<file path="src/rtl/fractal_sync_pkg.sv">
// Fractal barrier node: shared id state encoding and per-id record.
// Records are sized for the largest supported node and zero-extended.
package fractal_sync_pkg;

  localparam int MAX_PORTS = 16;
  localparam int MAX_AGGR  = 16;

  typedef enum logic [1:0] {
    ST_IDLE    = 2'd0,
    ST_COLLECT = 2'd1,
    ST_PEND    = 2'd2,
    ST_WAIT    = 2'd3
  } id_state_e;

  typedef struct packed {
    id_state_e              state;
    logic [MAX_PORTS-1:0]   mask;
    logic [MAX_AGGR-1:0]    aggr;
  } id_rec_t;

endpackage

</file>
<file path="src/rtl/fractal_sync_arb.sv">
// Fixed-priority selector: lowest-index request wins.
module fractal_sync_arb #(
  parameter int N = 4
) (
  input  logic [N-1:0] req_i,
  output logic [N-1:0] gnt_o
);

  assign gnt_o = req_i & ~(req_i - N'(1));

endmodule

</file>
<file path="src/rtl/fractal_sync_node.sv">
// Fractal barrier node: merges child arrivals per id, completes
// locally at the root level or forwards one barrier to the parent.
module fractal_sync_node
  import fractal_sync_pkg::*;
#(
  parameter int N_PORTS    = 2,
  parameter int AGGR_WIDTH = 4,
  parameter int ID_WIDTH   = 2
) (
  input  logic                                clk_i,
  input  logic                                rst_ni,
  input  logic [N_PORTS-1:0]                  child_sync_i,
  input  logic [N_PORTS-1:0][AGGR_WIDTH-1:0]  child_aggr_i,
  input  logic [N_PORTS-1:0][ID_WIDTH-1:0]    child_id_i,
  output logic [N_PORTS-1:0]                  child_wake_o,
  output logic [N_PORTS-1:0]                  child_error_o,
  output logic                                parent_sync_o,
  output logic [AGGR_WIDTH-2:0]               parent_aggr_o,
  output logic [ID_WIDTH-1:0]                 parent_id_o,
  input  logic                                parent_wake_i,
  input  logic                                parent_error_i
);

  localparam int N_IDS = 2 ** ID_WIDTH;
  localparam logic [MAX_PORTS-1:0] FULL =
    MAX_PORTS'({N_PORTS{1'b1}});

  id_rec_t rec_q   [N_IDS];
  id_rec_t rec_mid [N_IDS];
  id_rec_t rec_d   [N_IDS];

  logic [N_PORTS-1:0]    wake_d, wake_q;
  logic [N_PORTS-1:0]    err_d, err_q;
  logic                  sync_d, sync_q;
  logic [AGGR_WIDTH-2:0] paggr_d, paggr_q;
  logic [ID_WIDTH-1:0]   pid_d, pid_q;

  logic [N_IDS-1:0] pend;
  logic [N_IDS-1:0] gnt;
  logic             busy;

  always_comb begin : arrive
    logic                 ref_ok;
    logic                 open_st;
    logic [MAX_AGGR-1:0]  ref_aggr;
    logic [MAX_AGGR-1:0]  req_aggr;
    logic [MAX_PORTS-1:0] acc;
    rec_mid = rec_q;
    wake_d  = '0;
    err_d   = '0;
    pend    = '0;
    busy    = 1'b0;
    for (int i = 0; i < N_IDS; i++) begin
      ref_ok   = rec_q[i].state == ST_COLLECT;
      open_st  = ref_ok || rec_q[i].state == ST_IDLE;
      ref_aggr = rec_q[i].aggr;
      acc      = '0;
      for (int p = 0; p < N_PORTS; p++) begin
        req_aggr = MAX_AGGR'(child_aggr_i[p]);
        if (child_sync_i[p] &&
            child_id_i[p] == ID_WIDTH'(i)) begin
          if (open_st && req_aggr != '0 &&
              !rec_q[i].mask[p] &&
              (!ref_ok || req_aggr == ref_aggr)) begin
            // first valid port of an idle id fixes the aggr
            if (!ref_ok) begin
              ref_ok   = 1'b1;
              ref_aggr = req_aggr;
            end
            acc[p] = 1'b1;
          end else begin
            err_d[p] = 1'b1;
          end
        end
      end
      if (acc != '0) begin
        rec_mid[i].state = ST_COLLECT;
        rec_mid[i].mask  = rec_q[i].mask | acc;
        rec_mid[i].aggr  = ref_aggr;
        if (rec_mid[i].mask == FULL) begin
          if (ref_aggr == MAX_AGGR'(1)) begin
            wake_d     = '1;
            rec_mid[i] = '0;
          end else begin
            rec_mid[i].state = ST_PEND;
          end
        end
      end
      if (rec_q[i].state == ST_WAIT) begin
        if (parent_error_i) begin
          err_d      = '1;
          rec_mid[i] = '0;
        end else if (parent_wake_i) begin
          wake_d     = '1;
          rec_mid[i] = '0;
        end
      end
      pend[i] = rec_mid[i].state == ST_PEND;
      busy    = busy || rec_mid[i].state == ST_WAIT;
    end
  end

  fractal_sync_arb #(
    .N (N_IDS)
  ) u_arb (
    .req_i (pend),
    .gnt_o (gnt)
  );

  always_comb begin : forward
    rec_d   = rec_mid;
    sync_d  = 1'b0;
    paggr_d = '0;
    pid_d   = '0;
    if (!busy) begin
      for (int i = 0; i < N_IDS; i++) begin
        if (gnt[i]) begin
          rec_d[i].state = ST_WAIT;
          sync_d  = 1'b1;
          paggr_d = rec_mid[i].aggr[AGGR_WIDTH-1:1];
          pid_d   = ID_WIDTH'(i);
        end
      end
    end
  end

  always_ff @(posedge clk_i or negedge rst_ni) begin
    if (!rst_ni) begin
      for (int i = 0; i < N_IDS; i++) begin
        rec_q[i] <= '0;
      end
      wake_q  <= '0;
      err_q   <= '0;
      sync_q  <= 1'b0;
      paggr_q <= '0;
      pid_q   <= '0;
    end else begin
      for (int i = 0; i < N_IDS; i++) begin
        rec_q[i] <= rec_d[i];
      end
      wake_q  <= wake_d;
      err_q   <= err_d;
      sync_q  <= sync_d;
      paggr_q <= paggr_d;
      pid_q   <= pid_d;
    end
  end

  assign child_wake_o  = wake_q;
  assign child_error_o = err_q;
  assign parent_sync_o = sync_q;
  assign parent_aggr_o = paggr_q;
  assign parent_id_o   = pid_q;

endmodule

</file>
<file path="config.mk">
export PLATFORM = ihp-sg13g2
export DESIGN_NAME = fractal_sync_node
export DESIGN_NICKNAME = d
export VERILOG_FILES = /design/src/rtl/fractal_sync_pkg.sv /design/src/rtl/fractal_sync_arb.sv /design/src/rtl/fractal_sync_node.sv
export SDC_FILE = /design/constraint.sdc
export NUM_CORES = 1
export LEC_CHECK = 0
export ABC_AREA = 1
export BUFFER_PORTS_ARGS = -buffer_cell sg13g2_buf_2
export CORE_MARGIN = 24
export CORE_UTILIZATION = 55
export CTS_CLUSTER_DIAMETER = 50
export CTS_CLUSTER_SIZE = 5
export DETAILED_ROUTE_END_ITERATION = 16
export PLACE_DENSITY = 0.78
export SYNTH_ARGS = -nofsm -noshare
export SYNTH_HDL_FRONTEND = slang
export SYNTH_SLANG_ARGS = --single-unit
</file>
<file path="constraint.sdc">
create_clock -name clk_i -period 2.3 [get_ports clk_i]
set_input_delay 0.46 -clock clk_i [delete_from_list [all_inputs] [get_ports clk_i]]
set_output_delay 0.46 -clock clk_i [all_outputs]
set_load 0.02 [all_outputs]
</file>
==> results of run 1 <==
[registers in the layout (all words and copies together), names as in the netlist]
name	cells
rec_q	136
parent_aggr_o	3
parent_id_o	2
child_wake_o	1
parent_sync_o	1
child_error_o	2
[cell families (layout without fill, tap and decap cells)]
family,Yosys count,count (layout),synth area share
simple gates,457,457,0.315
buf+inv,163,500,0.0876
flops,145,145,0.541
compound gates,42,42,0.0316
xor+xnor,22,22,0.0243
[worst min path at each step]
| stage | startpoint | endpoint | slack, ns | cells after the start |
|---|---|---|---|---|
| after global placement | rec_q[52]$_DFF_PN0_ | rec_q[52]$_DFF_PN0_ | 0.26 | 2 |
| after floorplan | rec_q[52]$_DFF_PN0_ | rec_q[52]$_DFF_PN0_ | 0.25 | 2 |
| after global routing | rec_q[126]$_DFF_PN0_ | rec_q[126]$_DFF_PN0_ | 0.28 | 1 |
| after detailed placement | rec_q[52]$_DFF_PN0_ | rec_q[52]$_DFF_PN0_ | 0.26 | 2 |
| final | rec_q[52]$_DFF_PN0_ | rec_q[52]$_DFF_PN0_ | 0.27 | 2 |
| after CTS | rec_q[52]$_DFF_PN0_ | rec_q[52]$_DFF_PN0_ | 0.27 | 2 |
[layout make-up]
cell class / count / area (µm²)
Fill cell: 977 / 6090
Timing Repair Buffer: 306 / 2620
Clock buffer: 49 / 1500
Clock inverter: 15 / 81.6
Multi-Input combinational cell: 521 / 5120
Sequential cell: 145 / 7120
Inverter: 130 / 760
[critical path: stages (launching register included)]
cell	delay (ns)
dfrbpq_2	0.20
inv_1	0.04
nand2_1	0.04
nand3_1	0.12
nor2_2	0.08
nand2_2	0.06
nand2_2	0.04
nand4_1	0.15
buf_8	0.14
o21ai_1	0.14
xnor2_1	0.13
nor2_2	0.07
nand2_2	0.06
buf_1	0.08
a21oi_2	0.10
buf_8	0.10
nand4_1	0.17
nand2_2	0.08
nor2_2	0.05
nand3_1	0.07
nand2_2	0.07
nand2_2	0.04
nand2_2	0.09
buf_2	0.11
nand3_1	0.06
nand2_2	0.07
nand2_2	0.04
nand3_1	0.09
[layer usage]
layer	track usage	up-vias	wire length, µm
Metal1	-	3427	-
Metal2	0.224	2987	14300
Metal3	0.133	258	11200
Metal4	0.00457	7	1610
Metal5	0	-	36
[where the power goes]
group          switching, mW  total (mW)  internal, mW
clock                  0.924        3.00          2.08
sequential             0.162        4.21          4.05
combinational           1.30        2.31          1.02
[stage by stage]
stage	setup TNS, ns	hold WS, ns
after floorplan	-0.543	0.250
after global placement	-10.99	0.260
after detailed placement	-14.31	0.261
after CTS	-0.921	0.269
after global routing	-6.36	0.280
final	-2.87	0.270
[cell usage in the layout (no fill, tap or decap), drive strengths merged]
cell    instances
a21oi          20
a22oi           1
and2            5
and3           26
buf           355
dfrbpq        145
inv           145
nand2         131
nand2b         18
nand3          46
nand4          30
nor2           99
nor2b          34
nor3           54
nor4           13
o21ai          21
or2             1
xnor2          16
xor2            6
[repair_timing]
| item | CTS | global route |
|---|---|---|
| setup buffers | 30 | 20 |
| endpoints found under the setup margin | 12 | 34 |
| gates resized for setup | 41 | 65 |
| pin swaps | 18 | 42 |
==> reports/results.ini, run 1 <==
[run_status]
status = finished, violations left
violations = fanout limit, setup timing

[routing]
initialDrtViolationCount = 485
wl_per_cell_um = 23.2
vias = 6679
first_pass_iters = 5
wl_mm = 27.1
ant_nets = 0
drc = 0
viasPerCell = 5.73

[worst_setup_path]
crit_end = parent_aggr_o[0]$_DFF_PN0_
crit_start = rec_q[103]$_DFF_PN0_
regToRegStartpoint = rec_q[103]$_DFF_PN0_
r2r_end = parent_aggr_o[0]$_DFF_PN0_
r2r_cells = 27
cp_max_fo = 7
start_kind = flip-flop
reg2reg_slack_ns = -0.29
crit_required_ns = 2.54
critPathCaptureType = flip-flop
cp.arrival_ns = 2.83
path_class = flip-flop to flip-flop

[synthesis]
syn_area_um2 = 13100
synthCells = 829
synth_top_area_frac = 0.541
synth_flop_cell = dfrbpq_1
yosysTopAreaCell = dfrbpq_1
ys_warn_count = 1
synth_common_cells = dfrbpq_1 (145), inv_1 (120), nand2_1 (100)
yosysMostFrequentCell = dfrbpq_1
ys_ff_latch = 145
synth.yosys.seq_area_share = 0.541
syn-num-nets = 847
synth_cell_types = 33
synth_area_leaders = dfrbpq_1 (54%), nand2_1 (5.5%), inv_1 (5.0%)
synth_area_per_cell_um2 = 15.8

[clocking]
clock-sinks = 145
root_buffer = buf_8
cts.clk_slew.worst_paths_ns = 0.03
clock_path_buffers = 3
clock_latency_ns = 0.37
numCtsBuffers = 49
cts_hold_buf = 0
cts_tree = built
cts.htree.levels = 5

[sta]
worst_pin_slew_ns = 0.739
min_period_ns = 2.59
clock.fmax_ghz = 0.386
slew_headroom = 0.705
hold_viol = 0
timing.final.ws_setup_ns = -0.291
finalSetupViolCount = 20
skew_ns = 0.00835
finalMaxSlewViolations = 0
drv_fanout = 1
period_share = 1.13
rsz0062_at_grt = true

[placed_design]
dp.cells = 1063
dpl_cell_area_um2 = 14900
gp_congestion = 0.504
place_ws_ns = -0.516
port_buffers = 27
hpwl_mm = 19.0

[floorplan]
die_h_um = 203
die_w_um = 203
initial_core_util = 0.564
rows = 40
core_um2 = 23300
taps = 0
ios = 28
die-area_um2 = 41000

[global_routing]
grt_max_degree = 17
antenna_found_initial = 0
grtUsageTotal = 0.0877
grt_pass1_vias = 6655
grt.overflow.total = 0
grt_pass1_wl_mm = 42.3

[power]
power_mw = 9.52
vdd_drop_max_mv = 11.2
power.density_nw_per_um2 = 554
power_leakage_nw = 525

[finish]
area_growth_pct = 31.0
utilization = 0.738
nNetsFinal = 1171
antennaDiodeCount = 0
layout.cells.non_filler = 1166
drive_gt1_frac = 0.229
final_area_um2 = 17200

[flow_run]
cap_violations = 0

[hold_path]
hold_path_class = flip-flop to flip-flop

(Power assumes the default switching activity.)
==> run 2: changes to the inputs <==
Settings changed: MAX_ROUTING_LAYER set to Metal4, SYNTH_HIERARCHICAL set to 1.
==> reports/results.ini, run 2 <==
[run_status]
status = finished, violations left
violations = fanout limit, setup timing

[synthesis]
synthCells = 844  ; +1.8%
syn-num-nets = 862  ; +1.8%
synth_area_per_cell_um2 = 15.5  ; -2.4%
syn_area_um2 = 13000  ; -0.64%
yosysTopAreaCell = dfrbpq_1
yosysMostFrequentCell = dfrbpq_1
synth_flop_cell = dfrbpq_1
ys_warn_count = 4  ; +3
synth.yosys.seq_area_share = 0.545  ; +0.00347
synth_area_leaders = dfrbpq_1 (54%), nand2_1 (6.2%), inv_1 (5.5%)
ys_ff_latch = 145  ; unchanged
synth_top_area_frac = 0.545  ; +0.00347
synth_cell_types = 32  ; -3.0%
synth_common_cells = dfrbpq_1 (145), inv_1 (133), nand2_1 (112)

[routing]
initialDrtViolationCount = 578  ; +19%
route.metal4.wl_mm = 2.38  ; +48%
routed-wl-metal3_mm = 11.7  ; +4.4%
wl_metal2_mm = 15.0  ; +5.4%
drc = 0  ; unchanged
wl_mm = 29.1  ; +7.4%
ant_nets = 0  ; unchanged
wl_per_cell_um = 24.2  ; +3.9%
vias = 7232  ; +8.3%
viasPerCell = 6.00  ; +4.8%
first_pass_iters = 5  ; unchanged

[finish]
final_cell_mix = buf_1 (272), inv_1 (143), dfrbpq_1 (141), nor2_1 (77), nand2_1 (71)
fill_cells = 908  ; -7.1%
layout_commonest_cell = buf_1
top_register = rec_q
drive_gt1_frac = 0.191  ; -0.0381
seq_area_um2 = 7110  ; -0.10%
nNetsFinal = 1210  ; +3.3%
area_growth_pct = 32.9
antennaDiodeCount = 0  ; unchanged
largest_register_ffs = 136  ; unchanged
multi_input_area_um2 = 5100  ; -0.35%

[placed_design]
port_buffers = 27  ; unchanged
hpwl_mm = 19.0  ; +0.14%
gp_congestion = 0.598  ; +19%

[power]
vdd_drop_max_mv = 14.8  ; +32%
power_mw = 9.64  ; +1.2%
power_leakage_nw = 521  ; -0.74%
power.density_nw_per_um2 = 556  ; +0.41%

[worst_setup_path]
cp_max_fo = 5  ; -2
start_kind = flip-flop
critPathCaptureType = flip-flop
reg2reg_slack_ns = -0.38  ; -0.08 ns
cpPeakStageDelay_ns = 0.19  ; about the same
cp.arrival_ns = 2.91  ; +0.08 ns
cp_slowest_cell = dfrbpq_2
cpMostUsedCell = nand2_2
path_class = flip-flop to flip-flop
crit_required_ns = 2.54  ; about the same

[floorplan]
ios = 28  ; unchanged
taps = 0  ; unchanged
initial_core_util = 0.562  ; -0.00183
die_h_um = 202  ; -0.24%
core_um2 = 23200  ; -0.31%
die-area_um2 = 40800  ; -0.48%
rows = 40  ; unchanged
die_w_um = 202  ; -0.24%

[sta]
clock.fmax_ghz = 0.374  ; -3.2%
drv_fanout = 1  ; unchanged
skew_ns = 0.00574  ; -0.00261 ns
tns_ns = -5.34  ; -2.47 ns
slew_headroom = 0.761  ; +0.0558
rsz0062_at_grt = true
min_period_ns = 2.68  ; +0.0848 ns
hold_viol = 0  ; unchanged
finalMaxSlewViolations = 0  ; unchanged
period_share = 1.16  ; +0.0368
worst_pin_slew_ns = 0.599  ; -0.140 ns
finalSetupViolCount = 22  ; +10%
timing.final.ws_setup_ns = -0.376  ; -0.0848 ns

[global_routing]
grtUsageTotal = 0.126  ; +0.0379
grt_pass1_wl_mm = 44.5  ; +5.1%
grt_max_degree = 17  ; unchanged
grt.overflow.total = 0  ; unchanged
antenna_found_initial = 0  ; unchanged
grt_pass1_vias = 6899  ; +3.7%

[clocking]
clock_latency_ns = 0.37  ; about the same
cts_tree = built
clock-sinks = 145  ; unchanged
clock_path_buffers = 3  ; unchanged
cts_hold_buf = 0  ; unchanged
root_buffer = buf_8
numCtsBuffers = 49  ; unchanged
cts.htree.levels = 5  ; unchanged
cts.clk_slew.worst_paths_ns = 0.03  ; about the same

[flow_run]
cap_violations = 0  ; unchanged

[hold_path]
hold_path_class = flip-flop to flip-flop

run 2: changes by cell type in the layout (fill, tap and decap cells not counted), moves of 6 or more:
cell,delta
inv_1,+21
and3_1,-8
nor2_2,+6
nand2_2,-8
a21oi_1,+8
buf_1,+30
inv_2,-13
nor2b_2,-6
run 2: final cells by class:
cell class | instances | share of cell area
sequential | 145 | 0.410
clock inverter | 15 | 0.00471
multi-input combinational | 527 | 0.294
clock buffer | 49 | 0.0868
inverter | 139 | 0.0456
timing repair buffer | 330 | 0.158
run 2: cells by family (layout without fill, tap and decap cells):
family,count (synthesis),in the layout,share of synthesized area
and+or+nand+nor,445,445,0.300
buffers and inverters,172,533,0.0868
xor gates and xnor gates,24,24,0.0267
DFF,145,145,0.545
AOI/OAI and AO/OA,58,58,0.0423
run 2: final timing paths:
| path | from | endpoint | cells past startpoint |
|---|---|---|---|
| max | rec_q[111]$_DFF_PN0_ | parent_aggr_o[0]$_DFF_PN0_ | 28 |
| min | rec_q[87]$_DFF_PN0_ | rec_q[87]$_DFF_PN0_ | 2 |
| max reg2reg | rec_q[111]$_DFF_PN0_ | parent_aggr_o[0]$_DFF_PN0_ | 28 |
| min reg2reg | rec_q[87]$_DFF_PN0_ | rec_q[87]$_DFF_PN0_ | 2 |
| max in group asynchronous | rst_ni | rec_q[133]$_DFF_PN0_ | 4 |
| min in group asynchronous | rst_ni | rec_q[46]$_DFF_PN0_ | 2 |
run 2: where the power goes:
group	switching, mW	internal [mW]	total (mW)
clock	0.934	2.08	3.01
sequential	0.146	3.98	4.12
combinational	1.44	1.06	2.50
run 2: metal layers:
layer   track usage  part of all wire
Metal3        0.133              0.40
Metal4      0.00319             0.082
Metal5            -                 0
Metal2        0.238              0.52
run 2: critical path, delay by kind of cell (launching register included):
family,cells,cell delay [ns]
and+or+nand+nor,21,1.82
buffers and inverters,5,0.37
AOI/OAI and AO/OA,2,0.21
DFF,1,0.19
run 2: through the flow:
stage | worst slack [ns] | util | std cells | area (µm²) | hold slack, ns
after detailed placement | -0.529 | 0.638 | 1078 | 14800 | 0.262
after global placement | -0.435 | 0.638 | 1078 | 14800 | 0.260
after CTS | -0.174 | 0.725 | 1188 | 16800 | 0.270
after global routing | -0.577 | 0.747 | 1205 | 17300 | 0.281
final | -0.376 | 0.747 | 1205 | 17300 | 0.270
after floorplan | -0.281 | - | 844 | 13200 | 0.250
run 2: timing repair:
action                     4_1_cts  5_1_grt
resized for setup               31       69
setup buffers                   49       30
pin swaps                       53       55
setup endpoints to repair       17       45
hold endpoints to repair         0        0
==> run 3: changes to the inputs <==
Settings changed: CELL_PAD_IN_SITES_DETAIL_PLACEMENT set to 0, CELL_PAD_IN_SITES_GLOBAL_PLACEMENT set to 1, CORE_UTILIZATION 55 to 44, PLACE_DENSITY 0.78 to unset, PLACE_DENSITY_LB_ADDON set to 0.1.
==> reports/results.ini, run 3 (same netlist as run 2, synthesis figures left out) <==
[worst_setup_path]
cp_slowest_cell = dfrbpq_1
cp_top_family = simple AND/OR/NAND/NOR gates
crit_start = rec_q[76]$_DFF_PN0_
cpMostUsedCell = nand2_2
crit_buf_inv = 5  ; unchanged
crit_required_ns = 2.54  ; about the same
cp.arrival_ns = 2.84  ; -0.07 ns
path_class = flip-flop to flip-flop
cpPeakStageDelay_ns = 0.17  ; -0.02 ns
cp_max_fo = 5  ; unchanged
regToRegStartpoint = rec_q[76]$_DFF_PN0_
critPathCaptureType = flip-flop
start_kind = flip-flop

[power]
pwr-share-comb = 0.252  ; -0.008
clock_power_share = 0.315  ; +0.002
sw_frac_of_total = 0.248  ; -0.0138
power.switching_mw = 2.35  ; -6.9%
power.density_nw_per_um2 = 538  ; -3.2%
p_seq_frac = 0.433  ; +0.005
internal_power_mw = 7.13  ; +0.12%
power_mw = 9.47  ; -1.7%
vdd_drop_max_mv = 11.2  ; -24%
power_leakage_nw = 808  ; +55%

[routing]
initialDrtViolationCount = 259  ; -55%
wl_mm = 27.4  ; -5.9%
routed-wl-metal3_mm = 11.6  ; -0.63%
first_pass_iters = 4  ; -1
viasPerCell = 5.46  ; -9.0%
wl_metal2_mm = 14.9  ; -0.64%
drc = 0  ; unchanged
route.metal4.wl_um = 828  ; -65%
ant_nets = 0  ; unchanged
wl_per_cell_um = 22.4  ; -7.3%
vias = 6681  ; -7.6%

[finish]
antennaDiodeCount = 0  ; unchanged
final_cell_mix = buf_1 (279), dfrbpq_1 (144), inv_1 (138), nor2_1 (73), nand2_2 (67)
utilization = 0.616  ; -0.131
final_area_um2 = 17600  ; +1.5%
layout.cells.non_filler = 1223  ; +1.5%
nNetsFinal = 1228  ; +1.5%
largest_register_ffs = 136  ; unchanged
area_growth_pct = 35.0
drive_gt1_frac = 0.214  ; +0.0234
top_register = rec_q
layout_commonest_cell = buf_1

[placed_design]
dp.cells = 1086  ; +0.74%
port_buffers = 27  ; unchanged
hpwl_mm = 20.1  ; +5.5%
dpl_cell_area_um2 = 14900  ; +0.80%
gp_congestion = 0.603  ; +0.82%
place_ws_ns = -0.628  ; -0.0995 ns

[hold_path]
hold_path_class = flip-flop to flip-flop
min-delay-start = rec_q[86]$_DFF_PN0_

[run_status]
status = finished, violations left
violations = fanout limit, setup timing

[sta]
skew_ns = 0.00795  ; +0.00221 ns
finalSetupViolCount = 12  ; -45%
worst_pin_slew_ns = 0.796  ; +0.196 ns
drv_fanout = 1  ; unchanged
min_period_ns = 2.60  ; -0.0750 ns
period_share = 1.13  ; -0.0326
holdWs_ns = 0.272  ; +0.00121 ns
finalMaxSlewViolations = 0  ; unchanged
slew_headroom = 0.683  ; -0.0783
tns_ns = -3.11  ; +2.23 ns
clock.fmax_ghz = 0.385  ; +2.9%
hold_viol = 0  ; unchanged
timing.final.ws_setup_ns = -0.301  ; +0.0750 ns
rsz0062_at_grt = true

[floorplan]
die-area_um2 = 48500  ; +19%
ios = 28  ; unchanged
core_um2 = 28600  ; +23%
rows = 44  ; +10%
taps = 0  ; unchanged
initial_core_util = 0.456  ; -0.105
die_h_um = 220  ; +9.0%
die_w_um = 220  ; +9.0%

[global_routing]
grt_pass1_vias = 6879  ; -0.29%
grt_max_degree = 17  ; unchanged
antenna_found_initial = 0  ; unchanged
grt_pass1_wl_mm = 43.3  ; -2.6%
grt.overflow.total = 0  ; unchanged
grtUsageTotal = 0.106  ; -0.0194

[clocking]
clock_path_buffers = 3  ; unchanged
cts_hold_buf = 0  ; unchanged
root_buffer = buf_8
clock-sinks = 145  ; unchanged
cts.clk_slew.worst_paths_ns = 0.03  ; about the same
clock_latency_ns = 0.37  ; about the same
cts.htree.levels = 5  ; unchanged
cts_tree = built
numCtsBuffers = 49  ; unchanged

[flow_run]
cap_violations = 0  ; unchanged

==> run 3: path summary, 6_finish.rpt <==
check,endpoint,slack [ns],cells past startpoint
max in group asynchronous,rec_q[25]$_DFF_PN0_,1.25,4
hold reg to reg,rec_q[86]$_DFF_PN0_,0.27,2
setup reg to reg,parent_aggr_o[1]$_DFF_PN0_,-0.30,30
hold / removal,rec_q[86]$_DFF_PN0_,0.27,2
setup / recovery,parent_aggr_o[1]$_DFF_PN0_,-0.30,30
min in group asynchronous,rec_q[61]$_DFF_PN0_,0.31,1
==> run 3: routing by layer <==
| metal | vias to the layer above | GRT usage | part of all wire |
|---|---|---|---|
| Metal3 | 130 | 0.120 | 0.42 |
| Metal2 | 3002 | 0.193 | 0.55 |
| Metal1 | 3549 | - | - |
| Metal4 | 0 | 0.00164 | 0.030 |
| Metal5 | - | - | 0 |
==> run 3: repair_timing <==
| action | 4_1_cts | 5_1_grt |
|---|---|---|
| pin swaps | 59 | 52 |
| setup buffers | 59 | 30 |
| endpoints found under the setup margin | 22 | 40 |
| cloned | 0 | 0 |
| resized for setup | 56 | 63 |
==> run 3: layout make-up <==
class / instances / area [µm²]
Multi-Input combinational cell: 527 / 5180
Inverter: 139 / 797
Sequential cell: 145 / 7110
Timing Repair Buffer: 348 / 2940
Clock inverter: 15 / 81.6
Fill cell: 1496 / 11000
Clock buffer: 49 / 1500
==> run 3: power groups by stage <==
stage	sequential (mW)	combinational [mW]	clock, mW
after floorplan	4.12	1.23	0
after global placement	4.13	2.01	0
after detailed placement	4.13	2.02	0
after CTS	4.10	2.26	3.02
after global routing	4.13	2.66	3.15
final	4.10	2.39	2.98
==> run 3: tightest hold or removal path, delay by kind of cell, from the launching register on <==
kind | cells | cell delay [ns]
buffers and inverters | 1 | 0.03
DFF | 1 | 0.17
and+or+nand+nor | 1 | 0.03
